`src/rtl/handshake_sender.sv`:
```
// handshake_sender: buffers producer words in a small FIFO and transmits each one
// to a peripheral over a four-phase send/ack handshake, with an ack timeout so a
// dead peripheral cannot stall the producer forever.
module handshake_sender #(
  parameter int unsigned DATA_W  = 16,
  parameter int unsigned DEPTH   = 4,
  parameter int unsigned TIMEOUT = 255
) (
  input  logic              clk,
  input  logic              rst,
  input  logic              wr_valid,
  input  logic [DATA_W-1:0] wr_data,
  output logic              wr_ready,
  output logic              send,
  output logic [DATA_W-1:0] data_out,
  input  logic              ack_in,
  output logic              busy,
  output logic              timeout_err,
  input  logic              err_clr,
  output logic [15:0]       sent_count
);

  localparam int unsigned PTR_W = (DEPTH > 1) ? $clog2(DEPTH) : 1;
  localparam int unsigned CNT_W = $clog2(DEPTH + 1);
  localparam int unsigned TMR_W = (TIMEOUT > 1) ? $clog2(TIMEOUT) : 1;

  typedef enum logic [1:0] {
    S_IDLE,
    S_REQ,
    S_RELEASE
  } state_t;

  state_t            r_state;
  logic [DATA_W-1:0] r_mem [DEPTH];
  logic [PTR_W-1:0]  r_wr_ptr;
  logic [PTR_W-1:0]  r_rd_ptr;
  logic [CNT_W-1:0]  r_count;
  logic [TMR_W-1:0]  r_timer;
  logic              r_send;
  logic [DATA_W-1:0] r_data;
  logic              r_err;
  logic [15:0]       r_sent;

  logic w_full;
  logic w_empty;
  logic w_push;
  logic w_pop;
  logic w_timeout;

  // FIFO status and handshake decode; a full FIFO refuses writes even when popping
  assign w_full    = (r_count == CNT_W'(DEPTH));
  assign w_empty   = (r_count == '0);
  assign w_push    = wr_valid && !w_full;
  assign w_pop     = (r_state == S_IDLE) && !w_empty;
  assign w_timeout = (r_state == S_REQ) && !ack_in && (r_timer == TMR_W'(TIMEOUT - 1));

  assign wr_ready    = !w_full;
  assign busy        = (r_state != S_IDLE) || !w_empty;
  assign send        = r_send;
  assign data_out    = r_data;
  assign timeout_err = r_err;
  assign sent_count  = r_sent;

  // FIFO storage; contents need no reset since count gates every read
  always_ff @(posedge clk) begin
    if (w_push) begin
      r_mem[r_wr_ptr] <= wr_data;
    end
  end

  // FIFO pointers and occupancy
  always_ff @(posedge clk) begin
    if (rst) begin
      r_wr_ptr <= '0;
      r_rd_ptr <= '0;
      r_count  <= '0;
    end else begin
      if (w_push) begin
        r_wr_ptr <= r_wr_ptr + PTR_W'(1);
      end
      if (w_pop) begin
        r_rd_ptr <= r_rd_ptr + PTR_W'(1);
      end
      case ({w_push, w_pop})
        2'b10:   r_count <= r_count + CNT_W'(1);
        2'b01:   r_count <= r_count - CNT_W'(1);
        default: r_count <= r_count;
      endcase
    end
  end

  // Handshake FSM with registered send/data_out, timeout timer and counters
  always_ff @(posedge clk) begin
    if (rst) begin
      r_state <= S_IDLE;
      r_send  <= 1'b0;
      r_data  <= '0;
      r_timer <= '0;
      r_err   <= 1'b0;
      r_sent  <= '0;
    end else begin
      case (r_state)
        S_IDLE: begin
          if (!w_empty) begin
            r_data  <= r_mem[r_rd_ptr];
            r_send  <= 1'b1;
            r_timer <= '0;
            r_state <= S_REQ;
          end
        end
        S_REQ: begin
          if (ack_in) begin
            r_send  <= 1'b0;
            r_sent  <= r_sent + 16'd1;
            r_state <= S_RELEASE;
          end else if (w_timeout) begin
            r_send  <= 1'b0;
            r_state <= S_RELEASE;
          end else begin
            r_timer <= r_timer + TMR_W'(1);
          end
        end
        S_RELEASE: begin
          // wait for the peripheral to drop ack before the next request
          if (!ack_in) begin
            r_state <= S_IDLE;
          end
        end
        default: begin
          r_state <= S_IDLE;
          r_send  <= 1'b0;
        end
      endcase

      // a timeout in the same cycle as a clear leaves the flag set
      if (w_timeout) begin
        r_err <= 1'b1;
      end else if (err_clr) begin
        r_err <= 1'b0;
      end
    end
  end

endmodule

```
`config.mk`:
```
export PLATFORM = asap7
export DESIGN_NAME = handshake_sender
export DESIGN_NICKNAME = d
export VERILOG_FILES = /design/src/rtl/handshake_sender.sv
export SDC_FILE = /design/constraint.sdc
export NUM_CORES = 1
export LEC_CHECK = 0
export ABC_AREA = 1
export ABC_CLOCK_PERIOD_IN_PS = 190
export CAP_MARGIN = 20
export CORE_ASPECT_RATIO = 1.25
export CORE_MARGIN = 0.5
export CORE_UTILIZATION = 45
export CORNER = BC
export CTS_CLUSTER_DIAMETER = 30
export CTS_CLUSTER_SIZE = 20
export DETAILED_ROUTE_END_ITERATION = 16
export DONT_BUFFER_PORTS = 1
export PLACE_DENSITY_LB_ADDON = 0.1
export SETUP_SLACK_MARGIN = 40.0
export SYNTH_ARGS = -nofsm -noshare
export SYNTH_HDL_FRONTEND = slang
export SYNTH_SLANG_ARGS = --single-unit
```
`constraint.sdc`:
```
# times in ps, capacitances in fF
create_clock -name clk -period 190 [get_ports clk]
set_clock_uncertainty 10 [all_clocks]
set_input_delay 0 -clock clk [delete_from_list [all_inputs] [get_ports clk]]
set_output_delay 0 -clock clk [all_outputs]
set_load 3 [all_outputs]
```
Word-level counts from Yosys, hierarchy flattened
Memory sizes are Yosys's and may differ from the RTL's. A register that Yosys moved wholly into a read port is not among the register bits.
Cells that the tools add are included.
{"block": "classes", "add_sub_neg": 6, "eq_ne": 11, "mux": 18, "n_bitwise": 2, "n_reduce_logical": 19}
{"op": "2-to-1 mux 8 bit", "n": 3}
{"op": "adder 16 x 1 -> 16 bit, second input constant", "n": 1}
{"op": "case mux 8 bit (2 select lines)", "n": 1}
{"op": "adder 8 x 1 -> 8 bit, second input constant", "n": 1}
{"op": "== test 8 bit, second input constant", "n": 1}
{"op": "2-to-1 mux 2 bit", "n": 4}
{"op": "!= test 2 bit, second input constant", "n": 4}
{"op": "nonzero test 2 bit", "n": 4}
{"op": "2-to-1 mux 1 bit", "n": 7}
{"op": "case mux 2 bit (3 select lines)", "n": 1}
{"op": "case mux 3 bit (2 select lines)", "n": 1}
{"op": "AND reduction 3 bit", "n": 2}
{"op": "adder 2 x 1 -> 2 bit, second input constant", "n": 2}
{"op": "== test 2 x 1 -> 1 bit, second input constant", "n": 2}
{"op": "== test 2 bit, second input constant", "n": 2}
{"op": "logical AND 1 bit", "n": 4}
{"op": "AND reduction 2 bit", "n": 2}
{"op": "AND reduction 4 bit", "n": 1}
{"op": "adder 3 x 1 -> 3 bit, second input constant", "n": 1}
{"op": "== test 3 bit, second input constant", "n": 1}
{"op": "zero test 1 bit", "n": 3}
{"op": "zero test 3 bit", "n": 1}
{"op": "!= test 3 bit, second input constant", "n": 1}
{"op": "case mux 1 bit (3 select lines)", "n": 1}
{"op": "other kinds (4)", "n": 5}
{"block": "totals", "regBits": 35, "ramBits": 64, "input_bits": 21, "out_inout_bits": 36, "wordCells": 65, "memories": 1}
{"name": "r_mem", "depth": 4, "word_bits": 16, "read_ports": 1, "rd_ports_with_merged_regs": 1, "wr": 1, "line": "34", "text": "logic [DATA_W-1:0] r_mem [DEPTH];"}

Logic depth before layout (Yosys ltp)
{"block": "depth", "word_depth": 6, "ltp_mapped": 9}

Worst setup path after synthesis
Ideal clock, no wire load.
{"block": "synth_timing", "kind": "register -> register", "startpoint": "register r_count[0]", "endpoint": "register r_data[0], in the netlist data_out[0], read port of r_mem", "setup_ps": 15.1, "t_arrival_ps": 181.6, "required_time_ps": 164.9, "slack_ps": -16.7, "path_stages_with_launch": 8, "path_buffers": 1, "period_less_slack_ps": 206.7, "path_cell_list": "DFFHQNx1 NAND2x2 NOR2x2 NOR2x2 NAND2x2 BUFx6f OAI21x1 OA21x2"}
{"block": "synth_between", "elab_chain_len": 3}
{"element": "from (decl)", "line": "37", "text": "logic [CNT_W-1:0] r_count;"}
{"element": "from (signal assigned)", "line": "85", "text": "2'b10: r_count <= r_count + CNT_W'(1);"}
{"element": "from (signal assigned)", "line": "86", "text": "2'b01: r_count <= r_count - CNT_W'(1);"}
{"element": "from (signal assigned)", "line": "87", "text": "default: r_count <= r_count;"}
{"element": "zero test 3 bit", "line": "52", "text": "assign w_empty = (r_count == '0);"}
{"element": "NOT 1 bit (no line)"}
{"element": "AND reduction 2 bit (no line)"}
{"element": "to (decl)", "line": "40", "text": "logic [DATA_W-1:0] r_data;"}
No other way between the ends.
A chain may end at the register's enable or synchronous reset.

Worst setup path after layout
{"block": "layout_timing", "startpoint": "register r_count[0]", "endpoint": "memory r_mem[2][13]"}
{"block": "layout_between", "elab_chain_len": 5}
{"element": "== test 3 bit", "line": "51", "text": "assign w_full = (r_count == CNT_W'(DEPTH));"}
{"element": "zero test 1 bit", "line": "53", "text": "assign w_push = wr_valid && !w_full;"}
{"element": "logical AND 1 bit", "line": "53"}
{"element": "2-to-1 mux 1 bit", "line": "66", "text": "if (w_push) begin"}
{"element": "2-to-1 mux 1 bit (implied by the code)", "line": "67", "text": "r_mem[r_wr_ptr] <= wr_data;"}
{"element": "to (decl)", "line": "34"}
No other way between the ends.

==> metrics.txt <==
status=finished with violations; failing checks=negative setup slack; commonest cells in the netlist=NAND2x1 (125), DFFHQNx1 (115), INVx1 (112), OAI21x1 (72), NOR2x1 (67); Crit Path Category=reg2reg; RSZ-0062 raised after global routing=yes; sequential standard cell area=33.6 µm²; Rel. slew slack=0.748; ANT cells=0; internal power=3.23 mW; maxcap violations=0; Main synth FF type=DFFHQNx1; CP delay by family, top=simple AND/OR/NAND/NOR gates; ys async rst share=0; Clock Path Buffers=2; most frequent CP cell=NAND2x2; crit end category=register; Mapped Area=85.6 µm²; area of the multi-input gates=48.2 µm²; Worst path slowest cell=DFFHQNx2; Clock power frac=0.247; worst hold path stage count=8; Synth cell types=27; clock edge transition at the registers on the reported setup and hold paths=11 ps; M2 WL=620 µm; clk sinks=115; sw frac=0.347; maximum vdd drop=0.0118 V; post-synth top area cell=DFFHQNx1; worst slew pin tran=80.6 ps; most common cell in the synthesized netlist=NAND2x1; final non-filler cell total=1,022; DRC viols=0; Crit path depth=9; Root Buffer=BUFx4; worst reg-to-reg path cell count=9; # setup viols final=2; Slew Viols, Final=0; Num CTS Buffers=17; TritonRoute pass-1 iters=4; Final Net Count=920; # fillers=986; Layout area overhead=38.4%; combinational power share=0.448; Final Hold Slack=2.65 ps; setup ws final=-0.204 ps; CP bufs+invs=3; DR WL M4=92 µm; Tcrit/Tclk final=1.00; FF+latch count, synth=115; Final HPWL DP=1050 µm; CP Launch Point=r_count[0]$_SDFFE_PP0P_; WP data arrival=237 ps; vias in the first global route=5,991; WL M3=879 µm; Routed WL per cell=1.60 µm; synth top area cells=DFFHQNx1 (39%), NAND2x1 (13%), OAI21x1 (9.8%), NOR2x1 (6.9%), OA21x2 (6.3%); fmax=5260 MHz; starting density of the core=0.462; Syn Nets=711; full die area=219 µm²; DR top layer=M5; # IOs=57; share of cells above drive strength 1=0.470; H-tree levels=4; Avg Vias per Cell=5.87; sequential fraction of the synthesis area=0.392; Synth warnings=1; Pwr Total=4.94 mW; worst reg2reg setup slack=-0.2 ps; P per Cell Area=41,700 mW/mm²; Antenna Nets Post-Route=0; post-layout util=0.639; top cell type's share of synthesized area=0.392; syn avg cell area=0.124 µm²; WP data required=237 ps; Total Wirelength=1630 µm; CORE AREA=185 µm²; critical path, cell by cell=NAND2x2, INVx4, NAND2x2, NAND2x2, OR3x2, BUFx6f, BUFx12f, NAND2x2, OAI21x1; Synth Instances=690; Worst-Skew Late Latency=61 ps; switching pwr=1.71 mW; hold_sp=wr_data[9]; Placed Instances=823; Setup crit start kind=register; routability cong.=0.531; all-layer global routing usage=0.0964; Final Hold Vio Count=0; CTS tree=built; Final Critical Period=190 ps; largest net degree at the start of global routing=45; CP max stage delay=46 ps; min-delay worst type=in2reg; Reg power frac=0.305; FP Rows=56; Leak Pwr=84.0 nW; total global routing overflow=0; port bufs=0; Die X=13.3 µm; reg2reg start=r_count[0]$_SDFFE_PP0P_; first-pass GRT wire length=2700 µm; DR vias=6,000; DRT iter0 DRCs=65; die height=16.4 µm; Crit Path Max Fanout=6
path summary, 6_finish.rpt:
path | end
worst max-delay path | r_mem[2][13]$_DFFE_PP_
worst max register to register | r_mem[2][13]$_DFFE_PP_
worst min register to register | r_mem[0][15]$_DFFE_PP_
worst min-delay path | r_mem[0][9]$_DFFE_PP_
what timing repair did:
action | CTS | global route
pin swaps | 26 | 51
hold buffers | 124 | 5
gates cloned | 6 | 2
endpoints found under the hold margin | 115 | 5
setup buffers | 18 | 14
endpoints found under the setup margin | 117 | 119
gates resized for setup | 60 | 49
sequential cells by signal, summed over array words and instances, names as in the netlist:
signal and cells:
data_out 16, r_rd_ptr 2, send 1, r_mem 64
r_state 2, r_count 3, sent_count 16, timeout_err 1
r_wr_ptr 2, r_timer 8
layout by cell type (no fill, tap or decap), types with 2 or more instances in the layout:
master,Yosys,layout
BUFx2,13,130
DFFHQNx1,115,110
INVx1,112,104
OAI21x1,72,72
NAND2x1,125,69
NAND2x2,9,65
OA21x2,53,53
NOR2x1,67,49
BUFx3,4,46
AO21x1,31,31
BUFx6f,8,29
AOI21x1,22,22
NOR2x2,2,20
BUFx10,0,16
BUFx12f,4,16
AND3x1,12,11
NAND3x1,11,7
AND2x2,8,7
INVx2,0,5
INVx4,3,5
DFFHQNx2,0,5
NAND3x2,0,4
BUFx12,0,4
OR2x2,4,3
INVx3,0,3
NOR3x1,3,2
AOI211x1,2,2
OR4x1,2,2
INVx5,0,2
XOR2x2,2,2
BUFx4,0,2
BUFx4f,2,2
BUFx24,0,2
cell families after synthesis:
kind of cell / share of synthesized area
xor+xnor: 0.00375
simple gates: 0.270
flops: 0.392
buf+inv: 0.105
compound gates: 0.229
metrics by stage:
step	worst slack [ps]	TNS (ps)	instance area (µm²)
after floorplan	-9.99	-441	88.7
after global placement	-8.02	-59.4	93.5
after detailed placement	-8.56	-88.6	93.5
after CTS	2.74	0	114
after global routing	-4.95	-66.4	118
final	-0.204	-0.228	118
metal layers:
layer | track usage | up-vias
M7 | 0 | -
M6 | 0 | 0
M5 | 0.0319 | 0
M4 | 0.0231 | 53
M3 | 0.210 | 194
M2 | 0.203 | 3192
M1 | - | 2561
power groups by stage:
stage	logic, mW	registers [mW]	clock network (mW)
2_1_floorplan	1.49	1.54	0
4_1_cts	1.98	1.50	1.24
3_5_place_dp	1.79	1.53	0
6_report	2.21	1.51	1.22
5_1_grt	2.31	1.52	1.26
3_3_place_gp	1.78	1.53	0
area by class of cell:
| cell class | count | area share |
|---|---|---|
| Multi-Input combinational cell | 428 | 0.408 |
| Tap cell | 112 | 0.0276 |
| Sequential cell | 115 | 0.284 |
| Clock buffer | 26 | 0.0463 |
| Clock inverter | 4 | 0.00271 |
| Timing Repair Buffer | 221 | 0.185 |
| Inverter | 116 | 0.0464 |
worst register-to-register path, delay by kind of cell (launching register included):
kind,cells,stage delay [ps]
AND/OR/NAND/NOR,5,80
flip-flops,1,46
buffers and inverters,3,43
AO/OA/AOI/OAI,1,8
(Power assumes the default switching activity.)
